File: config.mk
export PLATFORM = ihp-sg13g2
export DESIGN_NAME = qspi_tx_shift_mlane
export DESIGN_NICKNAME = d
export VERILOG_FILES = /design/src/rtl/qspi_tx_shift_mlane.sv
export SDC_FILE = /design/constraint.sdc
export NUM_CORES = 1
export LEC_CHECK = 0
export ABC_AREA = 1
export BUFFER_PORTS_ARGS = -buffer_cell sg13g2_buf_2
export CORE_ASPECT_RATIO = 0.7
export CORE_MARGIN = 24
export CORE_UTILIZATION = 32
export CTS_BUF_LIST = sg13g2_buf_2 sg13g2_buf_4 sg13g2_buf_8
export DETAILED_ROUTE_END_ITERATION = 8
export PLACE_DENSITY_LB_ADDON = 0.25
export SLEW_MARGIN = 20
export SYNTH_ARGS = -nofsm -noshare
export SYNTH_HDL_FRONTEND = slang
export SYNTH_SLANG_ARGS = --single-unit
File: constraint.sdc
create_clock -name clk_i -period 1.4 [get_ports clk_i]
set_input_delay 0.21 -clock clk_i [delete_from_list [all_inputs] [get_ports clk_i]]
set_output_delay 0.21 -clock clk_i [all_outputs]
set_load 0.02 [all_outputs]
File: src/rtl/qspi_tx_shift_mlane.sv
// Multi-lane QSPI transmit shifter: serialises a DATA_W-bit word on 1, 2 or 4 lanes, MSB- or LSB-first.
// Define QSPI_TX_PRELOAD_EN to add a one-word holding register so consecutive words shift with no idle gap.
module qspi_tx_shift_mlane #(
    parameter int DATA_W = 32,
    parameter int CNT_W  = $clog2(DATA_W)
) (
    input  logic              clk_i,
    input  logic              rst_i,
    input  logic              valid_i,
    output logic              ready_o,
    input  logic [DATA_W-1:0] data_i,
    input  logic [1:0]        mode_i,
    input  logic              msb_first_i,
    output logic [3:0]        qsd_o,
    output logic [3:0]        qsd_oe_o,
    output logic              busy_o,
    output logic              done_o
);

    typedef enum logic {IDLE, SHIFT} state_t;

    state_t            state, state_next;
    logic [DATA_W-1:0] shreg, shreg_next;
    logic [1:0]        word_mode, word_mode_next;
    logic              word_msb, word_msb_next;
    logic [CNT_W-1:0]  cnt, cnt_next;
    logic [3:0]        qsd_next, oe_next;
    logic              busy_next, done_next;
    logic              load;
    logic [DATA_W-1:0] load_data;
    logic [1:0]        load_mode;
    logic              load_msb;

    function automatic logic [3:0] lane_oe(input logic [1:0] m);
        case (m)
            2'b00:   return 4'b0001;
            2'b01:   return 4'b0011;
            default: return 4'b1111;
        endcase
    endfunction

    function automatic logic [CNT_W-1:0] last_beat(input logic [1:0] m);
        case (m)
            2'b00:   return CNT_W'(DATA_W - 1);
            2'b01:   return CNT_W'(DATA_W / 2 - 1);
            default: return CNT_W'(DATA_W / 4 - 1);
        endcase
    endfunction

    // The beat about to go out always sits at the end of the shift register that matches the bit order.
    function automatic logic [3:0] head_beat(input logic [DATA_W-1:0] w, input logic [1:0] m,
                                             input logic msb);
        logic [3:0] b;
        if (msb) begin
            case (m)
                2'b00:   b = {3'b000, w[DATA_W-1]};
                2'b01:   b = {2'b00, w[DATA_W-1 -: 2]};
                default: b = w[DATA_W-1 -: 4];
            endcase
        end else begin
            b = w[3:0] & lane_oe(m);
        end
        return b;
    endfunction

    function automatic logic [DATA_W-1:0] shift_word(input logic [DATA_W-1:0] w, input logic [1:0] m,
                                                     input logic msb);
        logic [DATA_W-1:0] s;
        case (m)
            2'b00:   s = msb ? (w << 1) : (w >> 1);
            2'b01:   s = msb ? (w << 2) : (w >> 2);
            default: s = msb ? (w << 4) : (w >> 4);
        endcase
        return s;
    endfunction

`ifdef QSPI_TX_PRELOAD_EN
    logic [DATA_W-1:0] hold_data;
    logic [1:0]        hold_mode;
    logic              hold_msb;
    logic              hold_full;
    logic              hold_wr, hold_rd;

    assign ready_o = (state == IDLE) || !hold_full;
    // On the last beat with an empty holding register, a new word bypasses it and loads directly.
    assign hold_wr = (state == SHIFT) && valid_i && !hold_full && (cnt != '0);
    assign hold_rd = (state == SHIFT) && hold_full && (cnt == '0);

    always_ff @(posedge clk_i or posedge rst_i) begin
        if (rst_i) begin
            hold_data <= '0;
            hold_mode <= 2'b00;
            hold_msb  <= 1'b0;
            hold_full <= 1'b0;
        end else if (hold_wr) begin
            hold_data <= data_i;
            hold_mode <= mode_i;
            hold_msb  <= msb_first_i;
            hold_full <= 1'b1;
        end else if (hold_rd) begin
            hold_full <= 1'b0;
        end
    end
`else
    assign ready_o = (state == IDLE);
`endif

    always_comb begin
        state_next     = state;
        shreg_next     = shreg;
        word_mode_next = word_mode;
        word_msb_next  = word_msb;
        cnt_next       = cnt;
        qsd_next       = 4'b0000;
        oe_next        = 4'b0000;
        busy_next      = 1'b0;
        done_next      = 1'b0;
        load           = 1'b0;
        load_data      = data_i;
        load_mode      = mode_i;
        load_msb       = msb_first_i;

        case (state)
            IDLE: begin
                if (valid_i) begin
                    load = 1'b1;
                end
            end
            SHIFT: begin
                if (cnt != '0) begin
                    qsd_next   = head_beat(shreg, word_mode, word_msb);
                    oe_next    = lane_oe(word_mode);
                    busy_next  = 1'b1;
                    done_next  = (cnt == CNT_W'(1));
                    cnt_next   = cnt - CNT_W'(1);
                    shreg_next = shift_word(shreg, word_mode, word_msb);
                end else begin
`ifdef QSPI_TX_PRELOAD_EN
                    if (hold_full) begin
                        load      = 1'b1;
                        load_data = hold_data;
                        load_mode = hold_mode;
                        load_msb  = hold_msb;
                    end else if (valid_i) begin
                        load = 1'b1;
                    end else begin
                        state_next = IDLE;
                    end
`else
                    state_next = IDLE;
`endif
                end
            end
            default: state_next = IDLE;
        endcase

        // Beat 0 is registered on the accepting edge; the shift register keeps the remaining beats.
        if (load) begin
            state_next     = SHIFT;
            qsd_next       = head_beat(load_data, load_mode, load_msb);
            oe_next        = lane_oe(load_mode);
            busy_next      = 1'b1;
            done_next      = 1'b0;
            cnt_next       = last_beat(load_mode);
            shreg_next     = shift_word(load_data, load_mode, load_msb);
            word_mode_next = load_mode;
            word_msb_next  = load_msb;
        end
    end

    always_ff @(posedge clk_i or posedge rst_i) begin
        if (rst_i) begin
            state     <= IDLE;
            shreg     <= '0;
            word_mode <= 2'b00;
            word_msb  <= 1'b0;
            cnt       <= '0;
            qsd_o     <= 4'b0000;
            qsd_oe_o  <= 4'b0000;
            busy_o    <= 1'b0;
            done_o    <= 1'b0;
        end else begin
            state     <= state_next;
            shreg     <= shreg_next;
            word_mode <= word_mode_next;
            word_msb  <= word_msb_next;
            cnt       <= cnt_next;
            qsd_o     <= qsd_next;
            qsd_oe_o  <= oe_next;
            busy_o    <= busy_next;
            done_o    <= done_next;
        end
    end

endmodule
==> metrics.csv, run 1 <==
stage,metric,value,unit
clock_tree,H-tree Lvls,3,
timing,actual slew at the worst max-slew pin,0.338,ns
power,Comb pwr share,49.2,%
setup_path,r2r endpoint,shreg[22],
setup_path,crit path kind,reg -> reg,
power,switching share of power,40.6,%
setup_path,worst r2r src,cnt[1],
min_path,Worst Hold Launch,mode_i[0],
die,Die Area,46900,sq um
power,Clk pwr share,10.9,%
logic_synthesis,Synth Register Bits,48,
setup_path,"slowest stage delay, CP",0.22,ns
die,Initial Util,33.1,%
setup_path,Reg2Reg Depth,8,
timing,Final Hold Vio Count,0,
setup_path,CP max stage cell,nor3_2,
job,MaxCap Viol Count,0,
route,WL final,23.7,mm
route,Pre-antenna DRT Iters,5,
place,I/O Buffers,48,
clock_tree,CTS tree,done,
timing,RSZ-0062 raised after global routing,false,
die,I/O Pins,49,
clock_tree,postcts setup bufs,0,
route,routed len/inst,24.6,microns
power,Seq pwr share,39.8,%
setup_path,r2r setup slk,0.13,ns
min_path,Hold Path Class,in -> reg,
logic_synthesis,Post-Syn Instances,867,
timing,Worst Skew,0.00363,ns
setup_path,CP dominant cell by count,nand2_1,
die,n_taps,0,
power,internal power,4.50,mW
logic_synthesis,Yosys cell types,24,
logic_synthesis,Mapped Area,9040,sq um
logic_synthesis,Syn. warnings,1,
die,row count,36,
global_route,gr usage total,6.80,%
route,antenna-violating nets left,0,
setup_path,Critical Path End Type,flop,
clock_tree,Root Driver,buf_8,
timing,Sum Neg Setup Slack,0,ns
logic_synthesis,syn avg cell area,10.4,sq um
setup_path,crit-path cells,"nor3_2, nand2_2, a21oi_2, buf_2, buf_1, nor2_1, nand2_1, nand2_1",
power,Lkg Pwr,1120,nW
route,Initial DRC Count,264,
place,HPWL after detailed placement,20.0,mm
final_layout,Syn-to-layout area delta,8.31,%
global_route,antenna violations before repair,0,
clock_tree,Post-CTS Resized,0,
power,Power Density,774,nW/um^2
clock_tree,Sink Count,48,
route,drc violations,0,
timing,FMAX,0.788,GHz
global_route,total gr overflow,0,
min_path,Hold Path Depth,3,
logic_synthesis,share of the yosys chip area belonging to registers,26.0,%
die,Die X,249,microns
power,Sw Pwr,3.08,mW
clock_tree,TritonCTS Buffers,9,
setup_path,Worst EP arrival,1.33,ns
clock_tree,Skew-Pair Late Insertion Delay,0.18,ns
route,vias,5634,
clock_tree,Longest Clk Path Bufs,2,
outcome,run status,finished clean,
die,Core Region,27300,sq um
timing,Final Max Tran Viols,0,
setup_path,crit-path max FO,8,
die,die span in y,189,microns
global_route,first-pass GRT wire length,37.4,mm
timing,Final Cycle Share,90.6,%
setup_path,crit start category,flop,
timing,minimum clock period,1.27,ns
power,VDD IR max,59.0,mV
clock_tree,Worst-path clk slew,0.03,ns
global_route,vias in the first global route,5976,
timing,hold_ws,0.275,ns
min_path,Worst Hold Path EP,word_mode[0],
clock_tree,hold buffer count at cts,0,
logic_synthesis,Syn Nets,905,
route,routed vias/inst,5.83,
timing,max-fanout violation count,0,
setup_path,critical path required time,1.46,ns
final_layout,Final #Nets,1007,
final_layout,share of layout cells above drive strength 1,9.41,%
final_layout,n_diodes,0,
place,RD Place Congestion,0.514,
timing,final setup fails,0,
global_route,largest net degree at the start of global routing,9,
timing,slew margin rel.,86.5,%
## placed cells by master, fill, tap and decap left out
cell type	instances
buf_2	64
nand2_2	3
nand3b_1	1
a22oi_1	3
buf_1	74
buf_8	14
inv_8	1
nor3_2	1
a21oi_1	52
a21o_1	22
nor2_2	3
inv_4	2
inv_1	28
a21oi_2	1
nor2_1	78
inv_2	2
and3_1	1
nand3_1	60
o21ai_1	35
nand2b_1	4
dfrbpq_1	48
nand2_1	470
## power groups by stage
stage / Combinational (mW) / Clock [mW] / Sequential (mW)
after floorplan: 2.89 / 0 / 2.96
after global placement: 3.69 / 0 / 3.05
after detailed placement: 3.67 / 0 / 3.04
after CTS: 3.69 / 0.847 / 3.02
after global routing: 4.25 / 0.903 / 3.07
final: 3.73 / 0.829 / 3.02
## cells in the mapped netlist, drive strengths merged
cell type / n / share of area (%)
nor3: 1 / 0.18
dfrbpq: 48 / 26
buf: 52 / 7.7
nand2: 473 / 38
inv: 33 / 2.3
a21oi: 53 / 5.4
nor2: 81 / 6.6
a22oi: 3 / 0.36
a21o: 22 / 3.1
nand3: 60 / 6.0
o21ai: 35 / 3.5
nand2b: 4 / 0.40
and3: 1 / 0.14
nand3b: 1 / 0.14
## cell families (layout without fill, tap and decap cells)
group | after synthesis | count (layout) | synth area share, %
AND/OR/NAND/NOR | 621 | 621 | 51.6
AO/OA/AOI/OAI | 113 | 113 | 12.3
buffers and inverters | 85 | 185 | 10.0
flip-flops | 48 | 48 | 26.0
## worst max path at each step
stage	startpoint	endpoint	slack (ns)	cells past startpoint
6_report	cnt[1]	shreg[22]	0.13	8
5_1_grt	cnt[0]	shreg[20]	0.04	8
4_1_cts	cnt[0]	shreg[22]	0.15	8
3_5_place_dp	cnt[0]	shreg[22]	0.15	8
3_3_place_gp	cnt[0]	shreg[20]	0.15	8
2_1_floorplan	rst_i	cnt[0]	0.14	1
## critical path: cells and delay by family (launching register included)
kind / cells / cell delay (ns)
and+or+nand+nor: 5 / 0.50
AOI/OAI and AO/OA: 1 / 0.08
buffers and inverters: 2 / 0.37
DFF: 1 / 0.21
## metal layers
layer	GRT usage, %	routed length, microns	vias to the layer above
Metal1	-	-	2958
Metal5	0	0	-
Metal3	14.3	13900	98
Metal4	0	441	0
Metal2	12.6	9440	2578
## area by class of cell
cell class | count | area (sq um)
clock buffers | 9 | 212
repair buffers | 143 | 1240
multi-input cells | 734 | 5780
fillers | 1913 | 17500
flip-flops and latches | 48 | 2350
inverters | 33 | 207
## sequential cells by signal, indices dropped and copies added, names as in the netlist
name       cells
cnt            5
done_o         1
qsd_o          4
qsd_oe_o       2
shreg         32
state          1
word_mode      2
word_msb       1
## per-stage QoR
step / cells / total power [mW] / utilization [%] / cell area [sq um] / setup slack [ns]
2_1_floorplan: 867 / 5.86 / - / 9040 / 0.143
3_3_place_gp: 958 / 6.74 / 35.1 / 9570 / 0.155
3_5_place_dp: 958 / 6.71 / 35.1 / 9570 / 0.155
4_1_cts: 967 / 7.55 / 35.8 / 9790 / 0.151
5_1_grt: 967 / 8.23 / 35.8 / 9790 / 0.0350
6_report: 967 / 7.58 / 35.8 / 9790 / 0.131
(Power assumes the default switching activity.)
==> run 2: changes to the inputs <==
--- a/config.mk
+++ b/config.mk
@@ -12,7 +12,6 @@
 export CORE_UTILIZATION = 32
 export CTS_BUF_LIST = sg13g2_buf_2 sg13g2_buf_4 sg13g2_buf_8
 export DETAILED_ROUTE_END_ITERATION = 8
-export PLACE_DENSITY_LB_ADDON = 0.25
 export SLEW_MARGIN = 20
 export SYNTH_ARGS = -nofsm -noshare
 export SYNTH_HDL_FRONTEND = slang
==> constraint.sdc (replaced) <==
create_clock -name clk_i -period 1.25 [get_ports clk_i]
set_input_delay 0.1875 -clock clk_i [delete_from_list [all_inputs] [get_ports clk_i]]
set_output_delay 0.1875 -clock clk_i [all_outputs]
set_load 0.02 [all_outputs]
==> run 2 against run 1 <==
Net effect:
- via count increased by 2.3%
- worst hold slack got worse by 0.015 ns
- routed wire length decreased by 2.8%
- non-clock buffer count increased by 10
- die area unchanged
- first-iteration DRC count increased by 60%
- cell count increased by 1.0%
- global-route usage decreased by 0.26 points
- sequential power increased by 13%
- sequential cell count unchanged
- core utilization increased by 0.80 points
==> metrics.csv, run 2 (same netlist as run 1, synthesis figures left out) <==
stage,metric,value,unit
outcome,run status,finished clean,
setup_path,"slowest stage delay, CP",0.20,ns
route,antenna-violating nets left,0,
min_path,Worst Hold Path EP,word_mode[0],
power,internal power,5.21,mW
final_layout,most frequent cells in the layout,"nand2_1, nor2_1, buf_1",
min_path,Hold Path Depth,3,
power,total power draw,8.67,mW
die,Die X,249,microns
final_layout,fillcell total,1877,
die,I/O Pins,49,
power,switching share of power,39.9,%
place,RD Place Congestion,0.505,
power,Comb pwr share,50.1,%
power,Clk pwr share,10.7,%
route,Initial DRC Count,423,
global_route,first-pass GRT wire length,36.2,mm
route,DRT Metal2 WL,9.36,mm
clock_tree,TritonCTS Buffers,9,
clock_tree,Sink Count,48,
final_layout,Syn-to-layout area delta,10.7,%
clock_tree,CTS tree,done,
timing,Sum Neg Setup Slack,0,ns
timing,actual slew at the worst max-slew pin,0.382,ns
timing,hold_ws,0.260,ns
clock_tree,Root Driver,buf_8,
global_route,total gr overflow,0,
final_layout,post-layout util,36.6,%
place,HPWL after detailed placement,19.3,mm
setup_path,crit path kind,reg -> reg,
timing,RSZ-0062 raised after global routing,false,
route,DR WL Metal3,13.0,mm
timing,Final Cycle Share,91.9,%
global_route,antenna violations before repair,0,
setup_path,Critical Path End Type,flop,
setup_path,critical path required time,1.31,ns
setup_path,Reg2Reg Depth,8,
setup_path,r2r endpoint,shreg[23],
die,Core Region,27300,sq um
route,Pre-antenna DRT Iters,4,
timing,Worst Skew,0.00313,ns
final_layout,share of layout cells above drive strength 1,11.0,%
power,VDD IR max,40.5,mV
route,routed wl Metal4,693,microns
timing,max-fanout violation count,0,
final_layout,Largest regs,"shreg (32), cnt (5), qsd_o (4)",
setup_path,crit start category,flop,
final_layout,max FFs per register,32,
setup_path,r2r setup slk,0.10,ns
clock_tree,H-tree Lvls,3,
clock_tree,Worst-path clk slew,0.03,ns
global_route,vias in the first global route,5788,
global_route,largest net degree at the start of global routing,9,
timing,final setup fails,0,
route,routed len/inst,23.6,microns
setup_path,worst r2r src,cnt[1],
timing,Final Max Tran Viols,0,
min_path,Worst Hold Launch,mode_i[0],
route,routed vias/inst,5.90,
clock_tree,hold buffer count at cts,0,
timing,minimum clock period,1.15,ns
clock_tree,postcts setup bufs,0,
setup_path,CP dominant cell by count,nand2_1,
place,placed instance count,968,
final_layout,n_diodes,0,
die,n_taps,0,
final_layout,"commonest non-fill, non-tap cell in the layout",nand2_1,
global_route,gr usage total,6.54,%
job,MaxCap Viol Count,0,
die,row count,36,
place,I/O Buffers,48,
final_layout,Final #Nets,1017,
die,Die Area,46900,sq um
timing,slew margin rel.,84.8,%
setup_path,crit-path cells,"nor3_2, nand2_2, a21oi_2, buf_2, buf_8, nor2_1, nand2_1, nand2_1",
clock_tree,Skew-Pair Late Insertion Delay,0.18,ns
min_path,Hold Path Class,in -> reg,
power,Sw Pwr,3.46,mW
setup_path,Worst EP arrival,1.21,ns
power,Power Density,867,nW/um^2
setup_path,CP max stage cell,dfrbpq_1,
final_layout,largest register by flop count,shreg,
clock_tree,Longest Clk Path Bufs,2,
timing,FMAX,0.870,GHz
route,WL final,23.1,mm
die,die span in y,189,microns
setup_path,crit-path max FO,8,
route,drc violations,0,
power,Seq pwr share,39.2,%
timing,Final Hold Vio Count,0,
die,Initial Util,33.1,%
final_layout,Register Area,2350,sq um
final_layout,Layout Cells excl Fill,977,
route,vias,5762,
final_layout,area of the multi-input gates,5780,sq um
power,Lkg Pwr,1110,nW
## run 2: cell count changes in the layout (fill, tap and decap cells not counted), sizes merged
cell,delta
buf,+10
## run 2: power groups by stage
stage / Sequential [mW] / Clock (mW) / Combinational, mW
6_report: 3.40 / 0.927 / 4.35
5_1_grt: 3.45 / 1.01 / 4.92
4_1_cts: 3.39 / 0.954 / 4.28
3_5_place_dp: 3.41 / 0 / 4.27
3_3_place_gp: 3.40 / 0 / 4.26
2_1_floorplan: 3.32 / 0 / 3.24
## run 2: worst max path at each step
stage | end | slack [ns] | from
2_1_floorplan | cnt[0] | 0.02 | rst_i
3_3_place_gp | shreg[19] | 0.07 | mode_i[1]
3_5_place_dp | shreg[19] | 0.07 | mode_i[1]
4_1_cts | shreg[19] | 0.07 | state
5_1_grt | shreg[27] | 0.002 | word_msb
6_report | shreg[23] | 0.10 | cnt[1]
## run 2: final cells by class
class	count	area share, %
multi-input cells	734	57.8
flip-flops and latches	48	23.5
repair buffers	153	14.5
clock buffers	9	2.12
inverters	33	2.07
## run 2: timing repair
action,CTS,global route
resized for setup,0,3
endpoints found under the setup margin,0,7
hold endpoints to repair,0,0
## run 2: per-stage QoR
stage / instance area (sq um) / setup WS, ns
after global placement: 9790 / 0.0652
after detailed placement: 9790 / 0.0715
after CTS: 10000 / 0.0749
final: 10000 / 0.101
after floorplan: 9040 / 0.0157
after global routing: 10000 / 0.00219
## run 2: worst max-delay path: cells and delay by family (launching register included)
kind | cells | cell delay, ns
compound gates | 1 | 0.14
buf+inv | 2 | 0.29
flops | 1 | 0.20
simple gates | 5 | 0.42
## run 2: layer usage
| metal | global-route usage (%) | up-vias | share of wire (%) |
|---|---|---|---|
| Metal1 | - | 2982 | - |
| Metal2 | 12.7 | 2602 | 41 |
| Metal3 | 13.3 | 170 | 56 |
| Metal4 | 0 | 8 | 3.0 |
| Metal5 | 0 | - | 0.15 |
==> run 3: changes to the inputs <==
--- a/config.mk
+++ b/config.mk
@@ -5,13 +5,14 @@
 export SDC_FILE = /design/constraint.sdc
 export NUM_CORES = 1
 export LEC_CHECK = 0
-export ABC_AREA = 1
 export BUFFER_PORTS_ARGS = -buffer_cell sg13g2_buf_2
 export CORE_ASPECT_RATIO = 0.7
 export CORE_MARGIN = 24
 export CORE_UTILIZATION = 32
 export CTS_BUF_LIST = sg13g2_buf_2 sg13g2_buf_4 sg13g2_buf_8
 export DETAILED_ROUTE_END_ITERATION = 8
+export PLACE_DENSITY = 0.57
+export RECOVER_POWER = 50
 export SLEW_MARGIN = 20
 export SYNTH_ARGS = -nofsm -noshare
 export SYNTH_HDL_FRONTEND = slang
==> run 3 against run 2 <==
Net effect:
- die area fell by 0.25%
- sequential cell count did not move
- maximum frequency fell by 2.4%
- worst hold slack got worse by 0.010 ns
- clock skew rose by 0.0024 ns
- sequential power rose by 14%
- synthesized cell count fell by 30%
- core utilization rose by 0.35 points
==> metrics.csv, run 3 <==
stage,metric,value,unit
timing,Worst Skew,0.00555,ns
place,HPWL after detailed placement,19.8,mm
global_route,antenna violations before repair,0,
power,total power draw,10.3,mW
timing,Final Cycle Share,94.2,%
logic_synthesis,Syn. warnings,1,
setup_path,critical path required time,1.30,ns
final_layout,share of layout cells above drive strength 1,14.0,%
clock_tree,Worst-path clk slew,0.03,ns
final_layout,most frequent cells in the layout,"buf_1, a21oi_1, o21ai_1",
timing,FMAX,0.850,GHz
logic_synthesis,Yosys cell types,32,
logic_synthesis,Post-Syn Instances,608,
die,Core Region,27200,sq um
route,DRT Metal2 WL,11.0,mm
final_layout,Largest regs,"shreg (32), cnt (5), qsd_o (4)",
route,antenna-violating nets left,0,
final_layout,max FFs per register,32,
logic_synthesis,Mapped Area,9010,sq um
clock_tree,Root Driver,buf_8,
final_layout,n_diodes,0,
min_path,Hold Path Class,in -> reg,
logic_synthesis,Main synth FF type,dfrbpq_1,
logic_synthesis,Yosys top cell area share,26.1,%
die,Initial Util,33.1,%
final_layout,Final #Nets,766,
die,I/O Pins,49,
global_route,vias in the first global route,5319,
logic_synthesis,Synth Register Bits,48,
clock_tree,Longest Clk Path Bufs,2,
setup_path,Critical Path End Type,flop,
route,Initial DRC Count,412,
setup_path,crit-path cells,"buf_2, buf_2, mux4_1, nand2_1, o21ai_1, a22oi_1, nand2_1",
clock_tree,H-tree Lvls,3,
die,n_taps,0,
final_layout,largest register by flop count,shreg,
final_layout,Register Area,2350,sq um
place,I/O Buffers,48,
route,routed vias/inst,7.06,
route,WL final,24.6,mm
logic_synthesis,Syn Nets,646,
die,Die X,249,microns
logic_synthesis,share of the yosys chip area belonging to registers,26.1,%
place,RD Place Congestion,0.532,
setup_path,crit start category,flop,
power,Lkg Pwr,1130,nW
final_layout,post-route cell area,10100,sq um
route,DR WL Metal3,12.9,mm
timing,actual slew at the worst max-slew pin,0.315,ns
timing,Final Hold Vio Count,0,
clock_tree,CTS tree,done,
global_route,first-pass GRT wire length,37.9,mm
job,MaxCap Viol Count,0,
timing,Setup WS post-layout,0.0730,ns
setup_path,Worst EP arrival,1.23,ns
setup_path,crit-path max FO,8,
place,DP Area,9880,sq um
route,routed wl Metal4,729,microns
logic_synthesis,main area contributors after synthesis,"dfrbpq_1, mux4_1, mux2_1, a21oi_1, o21ai_1",
timing,RSZ-0062 raised after global routing,false,
power,VDD IR max,20.9,mV
setup_path,CP max stage cell,mux4_1,
clock_tree,TritonCTS Buffers,9,
timing,Sum Neg Setup Slack,0,ns
clock_tree,postcts setup bufs,0,
global_route,gr usage total,6.89,%
clock_tree,Sink Count,48,
route,Pre-antenna DRT Iters,5,
timing,minimum clock period,1.18,ns
timing,Final Max Tran Viols,0,
timing,hold_ws,0.250,ns
route,vias,5127,
setup_path,crit path kind,reg -> reg,
power,Power Density,1020,nW/um^2
place,dpl ws,0.0292,ns
outcome,run status,finished clean,
timing,max-fanout violation count,0,
final_layout,Syn-to-layout area delta,11.9,%
route,drc violations,0,
global_route,total gr overflow,0,
setup_path,"slowest stage delay, CP",0.24,ns
place,placed instance count,717,
timing,final setup fails,0,
final_layout,area of the multi-input gates,5720,sq um
global_route,largest net degree at the start of global routing,9,
die,Die Area,46800,sq um
final_layout,post-layout util,37.0,%
logic_synthesis,syn avg cell area,14.8,sq um
die,row count,36,
logic_synthesis,top cell type by total area after synthesis,dfrbpq_1,
final_layout,"commonest non-fill, non-tap cell in the layout",buf_1,
clock_tree,Skew-Pair Late Insertion Delay,0.18,ns
die,die span in y,188,microns
logic_synthesis,Synth top cells by count,"a21oi_1, o21ai_1, nand2_1",
final_layout,Layout Cells excl Fill,726,
final_layout,fillcell total,1779,
timing,slew margin rel.,87.5,%
route,routed len/inst,33.9,microns
-- run 3: cell count changes after synthesis, moves of 9 or more --
cell / delta
a21o_1: -9
a21oi_1: +26
a221oi_1: +14
a22oi_1: +28
and2_1: +15
mux2_1: +42
mux4_1: +35
nand2_1: -407
nand2b_1: +26
nand3_1: -41
nor2_1: -64
nor2b_1: +19
o21ai_1: +43
-- run 3: cell families (layout without fill, tap and decap cells) --
logic type / count (synthesis) / in the layout / synth area share (%)
compound gates: 215 / 215 / 23.7
simple gates: 174 / 174 / 16.3
xor+xnor: 1 / 1 / 0.161
buf+inv: 93 / 211 / 10.4
mux: 77 / 77 / 23.3
flops: 48 / 48 / 26.1
-- run 3: report_power, final --
group / total (mW) / internal (mW) / switching [mW]
Clock: 0.957 / 0.530 / 0.426
Combinational: 5.50 / 2.73 / 2.77
Sequential: 3.86 / 3.16 / 0.701
Total: 10.3 / 6.42 / 3.89
-- run 3: layout make-up --
cell class / count / share of cell area [%]
Timing Repair Buffer: 176 / 16.3
Multi-Input combinational cell: 467 / 56.8
Clock buffer: 9 / 2.11
Sequential cell: 48 / 23.3
Inverter: 26 / 1.53
-- run 3: worst paths after layout --
check / from / end / slack [ns] / cells past startpoint
worst max register to register: word_mode[0] / shreg[16] / 0.07 / 7
worst max-delay path: word_mode[0] / shreg[16] / 0.07 / 7
worst min register to register: cnt[4] / done_o / 0.31 / 1
worst min-delay path: valid_i / cnt[2] / 0.25 / 3
min in group asynchronous: rst_i / cnt[2] / 0.33 / 2
max in group asynchronous: rst_i / shreg[16] / 0.35 / 4
-- run 3: repair_timing --
action                     CTS  global route
setup endpoints to repair    0             6
gates resized for setup      0             2
hold buffers                 0             0
-- run 3: critical path: cells and delay by family (launching register included) --
kind	cells	cell delay (ns)
buf+inv	2	0.31
compound gates	2	0.18
mux	1	0.24
flops	1	0.21
simple gates	2	0.13
-- run 3: layer usage --
| layer | share of wire [%] | vias up | track usage [%] |
|---|---|---|---|
| Metal3 | 52 | 167 | 13.2 |
| Metal4 | 3.0 | 0 | 0.00917 |
| Metal5 | 0 | - | 0 |
| Metal1 | - | 2519 | - |
| Metal2 | 45 | 2441 | 14.4 |
